<file path="src/rtl/mem_stage_if.sv">
// Data-memory request/response bus between the memory stage and the
// data-memory port. The stage is the master; the memory is the slave.
interface mem_stage_if;
   logic        dmem_req;
   logic        dmem_we;
   logic [31:0] dmem_addr;
   logic [31:0] dmem_wdata;
   logic [3:0]  dmem_be;
   logic        dmem_ack;
   logic [31:0] dmem_rdata;

   modport master (
      output dmem_req, dmem_we, dmem_addr, dmem_wdata, dmem_be,
      input  dmem_ack, dmem_rdata
   );

   modport slave (
      input  dmem_req, dmem_we, dmem_addr, dmem_wdata, dmem_be,
      output dmem_ack, dmem_rdata
   );
endinterface

</file>
<file path="src/rtl/mem_stage.sv">
// mem_stage: memory stage of the 5-stage RISC-V pipeline.
// Holds the EX/MEM register, runs the load/store handshake with the data
// memory (IDLE -> WAIT -> DONE), formats load/store data and raises StallM
// while an access is outstanding. A stuck access is aborted after
// TIMEOUT_CYCLES cycles in WAIT and flagged on the sticky dmem_err.
// Optional feature: define MEM_SUBWORD_EN for byte/halfword accesses;
// without it every access is a full word and funct3E is ignored.
module mem_stage #(
   parameter int TIMEOUT_CYCLES = 255
) (
   input  logic              clk,
   input  logic              reset,
   input  logic              RegWriteE,
   input  logic              MemWriteE,
   input  logic [1:0]        ResultSrcE,
   input  logic [2:0]        funct3E,
   input  logic [4:0]        rdE,
   input  logic [31:0]       ALUResultE,
   input  logic [31:0]       WriteDataE,
   input  logic [31:0]       PCplus4E,
   output logic              RegWriteM,
   output logic [1:0]        ResultSrcM,
   output logic [4:0]        rdM,
   output logic [31:0]       ALUResultM,
   output logic [31:0]       PCplus4M,
   output logic [31:0]       ReadDataM,
   output logic              StallM,
   output logic              dmem_err,
   mem_stage_if.master       dmem
);

   localparam int CNT_W = (TIMEOUT_CYCLES > 1) ? $clog2(TIMEOUT_CYCLES) : 1;
   localparam logic [CNT_W-1:0] CNT_LAST = CNT_W'(TIMEOUT_CYCLES - 1);

   typedef enum logic [1:0] {S_IDLE, S_WAIT, S_DONE} state_t;

   state_t           state_q, state_d;
   logic [CNT_W-1:0] cnt_q, cnt_d;
   logic [31:0]      rdata_q, rdata_d;
   logic             err_q, err_d;

   logic             regwrite_q;
   logic             memwrite_q;
   logic [1:0]       resultsrc_q;
   logic [4:0]       rd_q;
   logic [31:0]      alu_q;
   logic [31:0]      wdata_q;
   logic [31:0]      pc4_q;

   logic             is_load;
   logic             memop;
   logic             req;
   logic             stall;
   logic [3:0]       be;
   logic [31:0]      wdata_fmt;
   logic [31:0]      rdata_fmt;

`ifdef MEM_SUBWORD_EN
   logic [2:0]       funct3_q;

   function automatic logic [3:0] byte_en(input logic [2:0] f3, input logic [1:0] a);
      case (f3[1:0])
         2'b00:   return 4'b0001 << a;
         2'b01:   return 4'b0011 << {a[1], 1'b0};
         default: return 4'b1111;
      endcase
   endfunction

   function automatic logic [31:0] store_fmt(input logic [2:0] f3, input logic [31:0] wd);
      case (f3[1:0])
         2'b00:   return {4{wd[7:0]}};
         2'b01:   return {2{wd[15:0]}};
         default: return wd;
      endcase
   endfunction

   function automatic logic [31:0] load_fmt(input logic [2:0] f3, input logic [1:0] a,
                                            input logic [31:0] rd);
      logic [7:0]  b;
      logic [15:0] h;
      b = rd[{a, 3'b000} +: 8];
      h = a[1] ? rd[31:16] : rd[15:0];
      case (f3)
         3'b000:  return {{24{b[7]}}, b};
         3'b100:  return {24'h0, b};
         3'b001:  return {{16{h[15]}}, h};
         3'b101:  return {16'h0, h};
         default: return rd;
      endcase
   endfunction

   assign be        = byte_en(funct3_q, alu_q[1:0]);
   assign wdata_fmt = store_fmt(funct3_q, wdata_q);
   assign rdata_fmt = load_fmt(funct3_q, alu_q[1:0], dmem.dmem_rdata);
`else
   logic unused_funct3;

   assign unused_funct3 = ^funct3E;
   assign be            = 4'b1111;
   assign wdata_fmt     = wdata_q;
   assign rdata_fmt     = dmem.dmem_rdata;
`endif

   assign is_load = (resultsrc_q == 2'b01);
   assign memop   = is_load | memwrite_q;

   // EX/MEM register: advances whenever the stage is not stalled
   always_ff @(posedge clk or posedge reset) begin
      if (reset) begin
         regwrite_q  <= 1'b0;
         memwrite_q  <= 1'b0;
         resultsrc_q <= 2'b00;
         rd_q        <= 5'd0;
         alu_q       <= 32'h0;
         wdata_q     <= 32'h0;
         pc4_q       <= 32'h0;
`ifdef MEM_SUBWORD_EN
         funct3_q    <= 3'b000;
`endif
      end else if (!stall) begin
         regwrite_q  <= RegWriteE;
         memwrite_q  <= MemWriteE;
         resultsrc_q <= ResultSrcE;
         rd_q        <= rdE;
         alu_q       <= ALUResultE;
         wdata_q     <= WriteDataE;
         pc4_q       <= PCplus4E;
`ifdef MEM_SUBWORD_EN
         funct3_q    <= funct3E;
`endif
      end
   end

   // Handshake FSM state, wait counter, load data and sticky error flag
   always_ff @(posedge clk or posedge reset) begin
      if (reset) begin
         state_q <= S_IDLE;
         cnt_q   <= '0;
         rdata_q <= 32'h0;
         err_q   <= 1'b0;
      end else begin
         state_q <= state_d;
         cnt_q   <= cnt_d;
         rdata_q <= rdata_d;
         err_q   <= err_d;
      end
   end

   // Next-state and handshake outputs; stall depends only on state and the
   // registered instruction so there is no path from dmem_ack to StallM
   always_comb begin
      state_d = state_q;
      cnt_d   = '0;
      rdata_d = rdata_q;
      err_d   = err_q;
      req     = 1'b0;
      stall   = 1'b0;
      case (state_q)
         S_IDLE: begin
            if (memop) begin
               req   = 1'b1;
               stall = 1'b1;
               if (dmem.dmem_ack) begin
                  state_d = S_DONE;
                  if (is_load) rdata_d = rdata_fmt;
               end else begin
                  state_d = S_WAIT;
               end
            end
         end
         S_WAIT: begin
            req   = 1'b1;
            stall = 1'b1;
            cnt_d = cnt_q + 1'b1;
            if (dmem.dmem_ack) begin
               state_d = S_DONE;
               if (is_load) rdata_d = rdata_fmt;
            end else if (cnt_q == CNT_LAST) begin
               // Abort: the instruction retires with zeroed load data
               state_d = S_DONE;
               rdata_d = 32'h0;
               err_d   = 1'b1;
            end
         end
         S_DONE:  state_d = S_IDLE;
         default: state_d = S_IDLE;
      endcase
   end

   // Request fields are driven only while a request is active
   assign dmem.dmem_req   = req;
   assign dmem.dmem_we    = req & memwrite_q;
   assign dmem.dmem_addr  = req ? {alu_q[31:2], 2'b00} : 32'h0;
   assign dmem.dmem_wdata = req ? wdata_fmt : 32'h0;
   assign dmem.dmem_be    = req ? be : 4'b0000;

   assign StallM     = stall;
   assign RegWriteM  = regwrite_q;
   assign ResultSrcM = resultsrc_q;
   assign rdM        = rd_q;
   assign ALUResultM = alu_q;
   assign PCplus4M   = pc4_q;
   assign ReadDataM  = rdata_q;
   assign dmem_err   = err_q;

endmodule
</file>
<file path="src/flat_wrapper.sv">
// flat-port wrapper written by rule: the top's interface ports become plain ports
module mem_stage_flat 
#(
   parameter int TIMEOUT_CYCLES = 255
)
  (clk, reset, RegWriteE, MemWriteE, ResultSrcE, funct3E, rdE, ALUResultE, WriteDataE, PCplus4E, RegWriteM, ResultSrcM, rdM, ALUResultM, PCplus4M, ReadDataM, StallM, dmem_err, dmem_dmem_req, dmem_dmem_we, dmem_dmem_addr, dmem_dmem_wdata, dmem_dmem_be, dmem_dmem_ack, dmem_dmem_rdata);
  mem_stage_if dmem_i ();
  input  logic clk;
  input  logic reset;
  input  logic RegWriteE;
  input  logic MemWriteE;
  input  logic [1:0] ResultSrcE;
  input  logic [2:0] funct3E;
  input  logic [4:0] rdE;
  input  logic [31:0] ALUResultE;
  input  logic [31:0] WriteDataE;
  input  logic [31:0] PCplus4E;
  output logic RegWriteM;
  output logic [1:0] ResultSrcM;
  output logic [4:0] rdM;
  output logic [31:0] ALUResultM;
  output logic [31:0] PCplus4M;
  output logic [31:0] ReadDataM;
  output logic StallM;
  output logic dmem_err;
  output wire logic [$bits(dmem_i.dmem_req)-1:0] dmem_dmem_req;
  output wire logic [$bits(dmem_i.dmem_we)-1:0] dmem_dmem_we;
  output wire logic [$bits(dmem_i.dmem_addr)-1:0] dmem_dmem_addr;
  output wire logic [$bits(dmem_i.dmem_wdata)-1:0] dmem_dmem_wdata;
  output wire logic [$bits(dmem_i.dmem_be)-1:0] dmem_dmem_be;
  input wire logic [$bits(dmem_i.dmem_ack)-1:0] dmem_dmem_ack;
  input wire logic [$bits(dmem_i.dmem_rdata)-1:0] dmem_dmem_rdata;
  assign dmem_dmem_req = dmem_i.dmem_req;
  assign dmem_dmem_we = dmem_i.dmem_we;
  assign dmem_dmem_addr = dmem_i.dmem_addr;
  assign dmem_dmem_wdata = dmem_i.dmem_wdata;
  assign dmem_dmem_be = dmem_i.dmem_be;
  assign dmem_i.dmem_ack = dmem_dmem_ack;
  assign dmem_i.dmem_rdata = dmem_dmem_rdata;
  mem_stage #(.TIMEOUT_CYCLES(TIMEOUT_CYCLES)) u_core (.clk(clk), .reset(reset), .RegWriteE(RegWriteE), .MemWriteE(MemWriteE), .ResultSrcE(ResultSrcE), .funct3E(funct3E), .rdE(rdE), .ALUResultE(ALUResultE), .WriteDataE(WriteDataE), .PCplus4E(PCplus4E), .RegWriteM(RegWriteM), .ResultSrcM(ResultSrcM), .rdM(rdM), .ALUResultM(ALUResultM), .PCplus4M(PCplus4M), .ReadDataM(ReadDataM), .StallM(StallM), .dmem_err(dmem_err), .dmem(dmem_i));
endmodule
</file>
<file path="config.mk">
export PLATFORM = asap7
export DESIGN_NAME = mem_stage_flat
export DESIGN_NICKNAME = d
export VERILOG_FILES = /design/src/rtl/mem_stage_if.sv /design/src/rtl/mem_stage.sv /design/src/flat_wrapper.sv
export SDC_FILE = /design/constraint.sdc
export NUM_CORES = 1
export LEC_CHECK = 0
export BUFFER_PORTS_ARGS = -buffer_cell BUFx4_ASAP7_75t_R
export CORE_MARGIN = 1
export CORE_UTILIZATION = 45
export CORNER = BC
export CTS_CLUSTER_DIAMETER = 40
export DETAILED_ROUTE_END_ITERATION = 8
export PLACE_DENSITY = 0.79
export SLEW_MARGIN = 20
export SYNTH_ARGS = -nofsm -noshare
export SYNTH_HDL_FRONTEND = slang
export SYNTH_SLANG_ARGS = --single-unit
export TNS_END_PERCENT = 50
</file>
<file path="constraint.sdc">
# times in ps, capacitances in fF
create_clock -name clk -period 280 [get_ports clk]
set_input_delay 14 -clock clk [delete_from_list [all_inputs] [get_ports clk]]
set_output_delay 14 -clock clk [all_outputs]
set_load 1 [all_outputs]
</file>
==> flow_metrics.py, run 1 <==
metrics = {
    "yosys": {
        "synth_ff_type": "DFFASRHQNx1",
        "ys_types": 24,
        "yosysSeqAreaShare_pct": 58.7,
        "yosysWarningCount": 1,
        "avgSynthCellArea_um2": 0.146,
        "synth_top_cells_by_count": "DFFASRHQNx1 (148), INVx1 (142), AND3x1 (110), AO21x1 (106), BUFx2 (48)",
        "yosysTopAreaCellShare_pct": 58.7,
        "ys_ff_latch": 148,
        "synth.most_common_cell": "DFFASRHQNx1",
        "syn-instance-count": 653,
        "netlist_area_um2": 95.6,
        "synth_top_cell_by_area": "DFFASRHQNx1",
        "async_flop_share_pct": 100,
        "synth.area.top_cells": "DFFASRHQNx1 (59%), AND3x1 (10%), AO21x1 (9.7%), INVx1 (6.5%), AO22x2 (4.4%)",
    },
    "cts": {
        "cts_root_buf": "BUFx4",
        "post_cts_resized": 0,
        "h-tree-depth": 4,
        "tritoncts": "done",
        "clockBufferDepth": 2,
        "clock-sinks": 148,
        "clk_latency_ps": 62,
        "clkTransAtPathRegs_ps": 13,
        "cts_buffers": 17,
    },
    "routing": {
        "m4_wirelength_um": 489,
        "final_antenna_net_count": 0,
        "wl_m2_um": 962,
        "drtIter0Drc": 192,
        "highest_layer": "M5",
        "via_per_inst": 6.26,
        "wl_mm": 3.47,
        "drc": 0,
        "vias": 10200,
        "dr.pass1.iters": 4,
        "wl_m3_mm": 1.84,
        "wl_per_cell_um": 2.12,
    },
    "global_route": {
        "grt_overflow_total": 0,
        "grt_pass1_vias": 8751,
        "grt.total_usage_pct": 13.1,
        "grt_pass1_wl_mm": 4.61,
        "grt_start_max_net_pins": 109,
    },
    "layout": {
        "layout.nets": 1660,
        "num_antenna_cells": 0,
        "fillers": 699,
        "area_growth_pct": 79.4,
        "instances_no_fill": 1636,
        "final_layout_size_suffix_gt1_share_pct": 54.0,
    },
    "power": {
        "powerDensity_mw_per_mm2": 34400,
        "p_leak_nw": 86.9,
        "ir_drop_mv": 12.7,
    },
    "placed_design": {
        "place_congestion": 0.590,
        "io_buffers": 313,
        "placed_cells": 1180,
        "detailed_place_hpwl_mm": 1.82,
    },
    "min_path": {
        "min_path_type": "primary input to flip-flop",
    },
    "setup_path": {
        "worstPathArrival_ps": 258,
        "path_class": "flip-flop to primary output",
        "setup.worst_path.start_class": "flip-flop",
        "worstPathRequired_ps": 266,
        "worstPathMaxFanout": 41,
        "cp-end-kind": "primary output",
    },
    "flow_run": {
        "maxCapViolations": 0,
    },
    "sta": {
        "period_minus_slack_ps": 272,
        "setup_viol": 0,
        "fin_worst_skew_ps": 4.37,
        "hold_viol_final": 0,
        "worst_pin_slew_ps": 126,
        "fin_setup_tns_ps": 0,
        "clock.fmax_ghz": 3.67,
        "slew_headroom_pct": 60.6,
        "min_period_over_period_pct": 97.3,
        "rsz0062_at_grt": "no",
        "finalMaxSlewViolations": 0,
    },
    "floorplanning": {
        "die_w_um": 16.6,
        "std_cell_rows": 53,
        "die_height_um": 16.6,
        "die_area_um2": 275,
        "initial_core_util_pct": 46.0,
        "core_area_um2": 208,
        "ios": 319,
    },
    "status": {
        "outcome": "complete, no violations",
    },
}
[metal layers]
layer  vias to the layer above  track usage (%)
M7                           -                0
M6                           0                0
M5                           0             5.43
M4                         209             6.20
M3                        1035             26.8
M2                        5341             26.1
M1                        3650                -
[flip-flops by register name, indices dropped and copies added, names as in the netlist]
register / cells
u_core.ReadDataM: 32
u_core.memwrite_q: 1
u_core.wdata_fmt: 32
u_core.cnt_q: 8
u_core.RegWriteM: 1
u_core.rdM: 5
u_core.state_q: 2
u_core.PCplus4M: 32
u_core.ALUResultM: 32
u_core.dmem_err: 1
u_core.ResultSrcM: 2
[power by group]
part / leakage [nW] / switching, W / internal (W)
logic: 65.3 / 0.00147 / 0.00211
clock network: 4.61 / 0.000357 / 0.000421
registers: 17.0 / 0.000191 / 0.00136
[stage by stage]
step	area [µm²]	hold slack [ps]	power [W]	worst slack, ps	util, %
6_report	172	4.56	0.00591	7.56	82.6
3_5_place_dp	135	34.5	0.00432	51.1	64.8
3_3_place_gp	135	34.3	0.00429	51.3	64.8
5_1_grt	172	1.83	0.00606	9.88	82.6
2_1_floorplan	102	16.9	0.00321	83.6	-
4_1_cts	158	-30.8	0.00547	3.85	76.0
[worst paths after layout]
kind | startpoint | to | slack, ps | cells after the start
min in group asynchronous | reset | u_core.ALUResultM[24] | 7 | 5
worst max register to register | u_core.cnt_q[4] | u_core.ReadDataM[26] | 28 | 5
max in group asynchronous | reset | u_core.PCplus4M[3] | 192 | 6
worst max-delay path | u_core.state_q[1] | dmem_dmem_wdata[12] | 8 | 4
worst min register to register | u_core.dmem_err | u_core.dmem_err | 38 | 1
worst min-delay path | ALUResultE[30] | u_core.ALUResultM[30] | 5 | 5
[worst max-delay path, cell delays in order, from the launching register on]
cell and delay, ps:
DFFASRHQNx1 56, BUFx6f 25, BUFx16f 24, AND3x1 33, BUFx4 20
[cells by family after synthesis]
group	Yosys count	share of synthesized area [%]
buffers and inverters	195	10.8
and+or+nand+nor	163	15.1
DFF	148	58.7
AOI/OAI and AO/OA	143	15.1
xor gates and xnor gates	2	0.335
other	2	0.0915
[placed cells by master, fill, tap and decap left out, types with 2 or more instances in the layout]
cell,count
DFFASRHQNx1,148
BUFx4,314
CKINVDCx5p33,2
XOR2x2,2
INVx5,4
BUFx6f,8
OA21x2,4
AO22x2,29
BUFx3,9
BUFx10,16
INVx1,141
NAND2x1,7
BUFx2,416
OR2x4,2
OR3x1,2
AND2x2,3
AO22x1,3
TIELOx1,2
OR4x1,2
TIEHIx1,148
INVx3,3
AND3x1,110
INVx4,4
NOR2x1,34
BUFx8,3
AO21x1,105
[layout make-up]
type / count / area, µm² / area share [%]
clock buffers: 20 / 3.95 / 2.30
clock inverters: 12 / 1.55 / 0.901
inverters: 143 / 6.30 / 3.67
multi-input cells: 309 / 29.3 / 17.1
flip-flops and latches: 148 / 56.1 / 32.7
well taps: 106 / 3.09 / 1.80
tie cells: 150 / 6.56 / 3.82
repair buffers: 748 / 64.7 / 37.7
[timing repair]
item                                    4_1_cts  5_1_grt
pin swaps                                     1        1
endpoints found under the hold margin       173       92
setup buffers                                 0        5
cloned                                        1        1
hold buffers                                243      173
endpoints found under the setup margin        6       57
Power figures use the tool's default switching activity.
==> inputs of run 2 (changes only) <==
==> constraint.sdc (replaced) <==
# times in ps, capacitances in fF
create_clock -name clk -period 280 [get_ports clk]
set_input_delay 28 -clock clk [delete_from_list [all_inputs] [get_ports clk]]
set_output_delay 28 -clock clk [all_outputs]
set_load 1 [all_outputs]
==> run 2 against run 1 <==
Compared with the run above: sequential share of layout area rose by 2.2 points; global-route usage shrank 0.92 points; combinational power decreased by 18%; largest cell class is now sequential cells; via count decreased by 10%; largest power group unchanged; count of clock-buffer cells in the layout is 3 higher; flip-flop and latch count unchanged; non-clock buffer count shrank 141.
==> flow_metrics.py, run 2 (synthesized netlist as in run 1, its figures left out) <==
metrics = {
    "routing": {
        "wl_per_cell_um": 1.92,
        "drtIter0Drc": 146,
        "drc": 0,
        "via_per_inst": 6.17,
        "dr.pass1.iters": 4,
        "final_antenna_net_count": 0,
        "wl_mm": 2.87,
        "vias": 9196,
    },
    "power": {
        "ir_drop_mv": 8.98,
        "powerDensity_mw_per_mm2": 32700,
        "p_leak_nw": 81.1,
    },
    "cts": {
        "clk_latency_ps": 62,
        "h-tree-depth": 4,
        "clockBufferDepth": 2,
        "cts_root_buf": "BUFx4",
        "clock-sinks": 148,
        "cts_buffers": 17,
        "clkTransAtPathRegs_ps": 11,
        "tritoncts": "done",
    },
    "floorplanning": {
        "die_height_um": 16.6,
        "die_area_um2": 275,
        "die_w_um": 16.6,
        "initial_core_util_pct": 46.0,
        "std_cell_rows": 53,
        "ios": 319,
        "core_area_um2": 208,
    },
    "global_route": {
        "grt_start_max_net_pins": 88,
        "grt_overflow_total": 0,
        "gr-usage-m3_pct": 23.9,
        "use_m4_pct": 5.80,
        "grt_pass1_vias": 8513,
        "grt.total_usage_pct": 12.2,
        "grt_busiest_layer": "M2",
        "grt_pass1_wl_mm": 4.34,
        "use_m2_pct": 25.1,
    },
    "sta": {
        "finalMaxSlewViolations": 0,
        "period_minus_slack_ps": 273,
        "worst_pin_slew_ps": 152,
        "hold_viol_final": 0,
        "setup_ws_ps": 7.43,
        "setup_viol": 0,
        "min_period_over_period_pct": 97.3,
        "rsz0062_at_grt": "no",
        "slew_headroom_pct": 52.5,
        "fin_worst_skew_ps": 4.28,
        "fin_setup_tns_ps": 0,
        "clock.fmax_ghz": 3.67,
    },
    "setup_path": {
        "r2r-end": "u_core.ReadDataM[20]",
        "reg2reg_from": "u_core.cnt_q[4]",
        "worstPathMaxFanout": 28,
        "path_cells": "NAND2x1 > AO21x2 > BUFx3 > BUFx3 > AND3x1 > BUFx4",
        "rr_worst_depth": 4,
        "cpPeakStageDelay_ps": 47,
        "worstPathRequired_ps": 252,
        "cp-end-kind": "primary output",
        "crit_start": "u_core.memwrite_q",
        "worstPathArrival_ps": 245,
        "path_class": "flip-flop to primary output",
        "crit_slowest_cell": "DFFASRHQNx1",
        "path_common_cell": "BUFx3",
        "endpoint": "dmem_dmem_wdata[31]",
        "r2r_slack_ps": 42,
        "setup.worst_path.start_class": "flip-flop",
    },
    "layout": {
        "instances_no_fill": 1490,
        "stdcell_area_um2": 161,
        "final_layout_size_suffix_gt1_share_pct": 49.3,
        "layout.nets": 1518,
        "final_common_cell": "BUFx4",
        "seqCellArea_um2": 56.1,
        "layout_common_cells": "BUFx4 (314), BUFx2 (275), DFFASRHQNx1 (148), TIEHIx1 (148), INVx1 (141)",
        "num_antenna_cells": 0,
        "area_growth_pct": 68.2,
        "fillers": 839,
        "multi_input_area_um2": 29.4,
    },
    "status": {
        "outcome": "complete, no violations",
    },
    "flow_run": {
        "maxCapViolations": 0,
    },
    "placed_design": {
        "io_buffers": 313,
        "place_congestion": 0.590,
        "placed_cells": 1180,
        "place_area_um2": 135,
        "detailed_place_hpwl_mm": 1.79,
        "place_ws_ps": 52.2,
    },
    "min_path": {
        "min_path_type": "primary input to flip-flop",
        "hold_depth": 4,
    },
}
## run 2: repair_timing
item / 4_1_cts / 5_1_grt
hold buffers: 242 / 33
gates resized for setup: 0 / 5
setup buffers: 0 / 6
endpoints found under the setup margin: 0 / 50
endpoints found under the hold margin: 163 / 31
## run 2: worst min path at each step
stage / startpoint / endpoint / slack (ps)
2_1_floorplan: ALUResultE[0] / u_core.ALUResultM[0] / 31
3_3_place_gp: u_core.dmem_err / u_core.dmem_err / 37
3_5_place_dp: u_core.dmem_err / u_core.dmem_err / 38
4_1_cts: WriteDataE[11] / u_core.wdata_fmt[11] / -15
5_1_grt: ResultSrcE[1] / u_core.ResultSrcM[1] / 2
6_report: ResultSrcE[1] / u_core.ResultSrcM[1] / 6
## run 2: worst max-delay path, delay by kind of cell (launching register included)
kind                   cells  cell delay, ps
AOI/OAI and AO/OA          1              20
buffers and inverters      3              65
DFF                        1              47
and+or+nand+nor            2              38
## run 2: final cells by class
class	count	share of cell area, %
clock buffer	23	2.93
clock inverter	5	0.290
inverter	143	3.92
multi-input combinational	308	18.3
sequential	148	34.9
tap	106	1.92
tie	150	4.08
timing repair buffer	607	33.7
## run 2: metal layers
| metal | wire length, µm | vias to the layer above | share of wire, % |
|---|---|---|---|
| M7 | 0 | - | 0 |
| M6 | 0 | 0 | 0 |
| M5 | 173 | 2 | 6.0 |
| M4 | 410 | 202 | 14 |
| M3 | 1430 | 868 | 50 |
| M2 | 858 | 4763 | 30 |
| M1 | - | 3361 | - |
## run 2: metrics by stage
stage	util (%)	total power, W	hold WS, ps
after detailed placement	64.8	0.00429	37.6
after CTS	75.8	0.00516	-15.2
final	77.4	0.00526	5.65
after global routing	77.4	0.00541	2.38
after global placement	64.8	0.00427	37.4
after floorplan	-	0.00321	30.9
## run 2: power by group
part | switching [W] | internal [W] | leakage, nW
Combinational | 0.00125 | 0.00168 | 59.2
Sequential | 0.000172 | 0.00136 | 17.0
Clock | 0.000313 | 0.000483 | 4.86
Total | 0.00174 | 0.00352 | 81.1
==> inputs of run 3 (changes only) <==
PLACE_DENSITY = 0.76   (was 0.79)
==> run 3 against run 2 <==
Compared with the run above: first-iteration DRC count increased by 53%; clock skew increased by 0.53 ps; routed wire length increased by 0.73%; fmax decreased by 0.16%; flip-flop and latch count unchanged; global-route usage about the same; register-to-register slack about the same; sequential power about the same; final cell count increased by 0.27%; count of clock-buffer cells in the layout decreased by 3; critical path type unchanged; via count increased by 0.77%.
==> flow_metrics.py, run 3 (synthesized netlist as in run 1, its figures left out) <==
metrics = {
    "status": {
        "outcome": "complete, no violations",
    },
    "layout": {
        "area_growth_pct": 67.9,
        "final_common_cell": "BUFx4",
        "num_antenna_cells": 0,
        "final_layout_size_suffix_gt1_share_pct": 49.4,
        "layout.nets": 1518,
        "layout_common_cells": "BUFx4 (315), BUFx2 (276), DFFASRHQNx1 (148), TIEHIx1 (148), INVx1 (141)",
    },
    "floorplanning": {
        "core_area_um2": 208,
        "die_area_um2": 275,
        "die_height_um": 16.6,
        "initial_core_util_pct": 46.0,
        "std_cell_rows": 53,
        "die_w_um": 16.6,
        "ios": 319,
    },
    "global_route": {
        "grt_overflow_total": 0,
        "grt_pass1_vias": 8446,
        "grt.total_usage_pct": 12.2,
        "grt_start_max_net_pins": 60,
        "grt_pass1_wl_mm": 4.35,
    },
    "routing": {
        "wl_m3_mm": 1.44,
        "drc": 0,
        "drtIter0Drc": 223,
        "wl_per_cell_um": 1.93,
        "via_per_inst": 6.20,
        "wl_m2_um": 895,
        "m4_wirelength_um": 399,
        "wl_mm": 2.89,
        "vias": 9267,
        "dr.pass1.iters": 4,
        "final_antenna_net_count": 0,
    },
    "cts": {
        "clockBufferDepth": 2,
        "clk_latency_ps": 62,
        "clock-sinks": 148,
        "tritoncts": "done",
        "cts_buffers": 17,
        "h-tree-depth": 4,
        "clkTransAtPathRegs_ps": 14,
        "cts_root_buf": "BUFx4",
    },
    "setup_path": {
        "cp-end-kind": "primary output",
        "cp_top_family": "buffers and inverters",
        "worstPathArrival_ps": 245,
        "setup.worst_path.start_class": "flip-flop",
        "cpPeakStageDelay_ps": 42,
        "worstPathRequired_ps": 252,
        "path_class": "flip-flop to primary output",
        "worstPathMaxFanout": 58,
        "path_cells": "BUFx4 > AND3x1 > BUFx4",
        "path_common_cell": "BUFx4",
        "cp.buffers_inverters": 2,
        "crit_slowest_cell": "DFFASRHQNx1",
    },
    "sta": {
        "fin_worst_skew_ps": 4.81,
        "whs_ps": 4.20,
        "setup_viol": 0,
        "finalMaxSlewViolations": 0,
        "min_period_over_period_pct": 97.5,
        "period_minus_slack_ps": 273,
        "fin_setup_tns_ps": 0,
        "rsz0062_at_grt": "no",
        "slew_headroom_pct": 47.7,
        "hold_viol_final": 0,
        "clock.fmax_ghz": 3.66,
        "worst_pin_slew_ps": 167,
    },
    "power": {
        "p_leak_nw": 80.5,
        "powerDensity_mw_per_mm2": 32600,
        "ir_drop_mv": 9.55,
    },
    "placed_design": {
        "detailed_place_hpwl_mm": 1.82,
        "place_congestion": 0.580,
        "io_buffers": 313,
    },
    "flow_run": {
        "maxCapViolations": 0,
    },
    "min_path": {
        "min_path_type": "primary input to flip-flop",
    },
}
[run 3: cell types whose count changed in the layout (fill, tap and decap cells not counted)]
cell,previous run,this run
NAND2x1,6,7
BUFx4,314,315
BUFx3,12,11
BUFx16f,1,0
BUFx8,2,1
INVx3,1,3
BUFx12f,0,1
BUFx6f,5,4
BUFx12,5,2
BUFx2,275,276
INVx5,2,7
[run 3: final timing paths]
| check | start | endpoint | cells after the start | slack, ps |
|---|---|---|---|---|
| worst max-delay path | u_core.state_q[1] | dmem_dmem_addr[2] | 3 | 7 |
| worst min-delay path | ResultSrcE[0] | u_core.ResultSrcM[0] | 4 | 4 |
| worst max register to register | u_core.cnt_q[4] | u_core.ReadDataM[25] | 4 | 42 |
| worst min register to register | u_core.dmem_err | u_core.dmem_err | 1 | 37 |
| max in group asynchronous | reset | u_core.cnt_q[0] | 5 | 179 |
| min in group asynchronous | reset | u_core.ALUResultM[18] | 4 | 13 |
[run 3: final cells by class]
cell class | count | area [µm²]
inverter | 143 | 6.30
fill | 928 | 47.3
sequential | 148 | 56.1
clock buffer | 20 | 4.01
tie | 150 | 6.56
tap | 106 | 3.09
timing repair buffer | 606 | 54.0
multi-input combinational | 309 | 29.5
clock inverter | 12 | 1.12
[run 3: worst min-delay path, delay by kind of cell]
kind | cells | cell delay [ps]
buffers and inverters | 2 | 28
AOI/OAI and AO/OA | 2 | 23
[run 3: power breakdown]
part,internal (W),switching [W],total [W]
combinational,0.00167,0.00126,0.00292
sequential,0.00136,0.000170,0.00153
clock,0.000429,0.000351,0.000780
total,0.00345,0.00178,0.00523
[run 3: per-stage QoR]
stage | cell area (µm²) | total power (W) | utilization (%) | setup WS (ps) | std cells
after floorplan | 102 | 0.00321 | - | 78.6 | 801
after global placement | 135 | 0.00429 | 64.8 | 51.6 | 1182
after detailed placement | 135 | 0.00430 | 64.8 | 51.1 | 1182
after CTS | 158 | 0.00516 | 75.9 | 0.453 | 1459
after global routing | 161 | 0.00538 | 77.3 | 0.100 | 1494
final | 161 | 0.00523 | 77.3 | 6.99 | 1494
[run 3: timing repair]
action                                  CTS  global route
endpoints found under the hold margin   178            56
hold buffers                            244            32
gates cloned                              1             0
setup buffers                             0             3
endpoints found under the setup margin    6            56
pin swaps                                 1             1
gates resized for setup                   0             5
[run 3: layer usage]
layer	track usage, %	vias to the layer above
M1	-	3366
M2	25.3	4874
M3	24.0	826
M4	6.08	199
M5	4.73	2
M6	0	0
M7	0	-
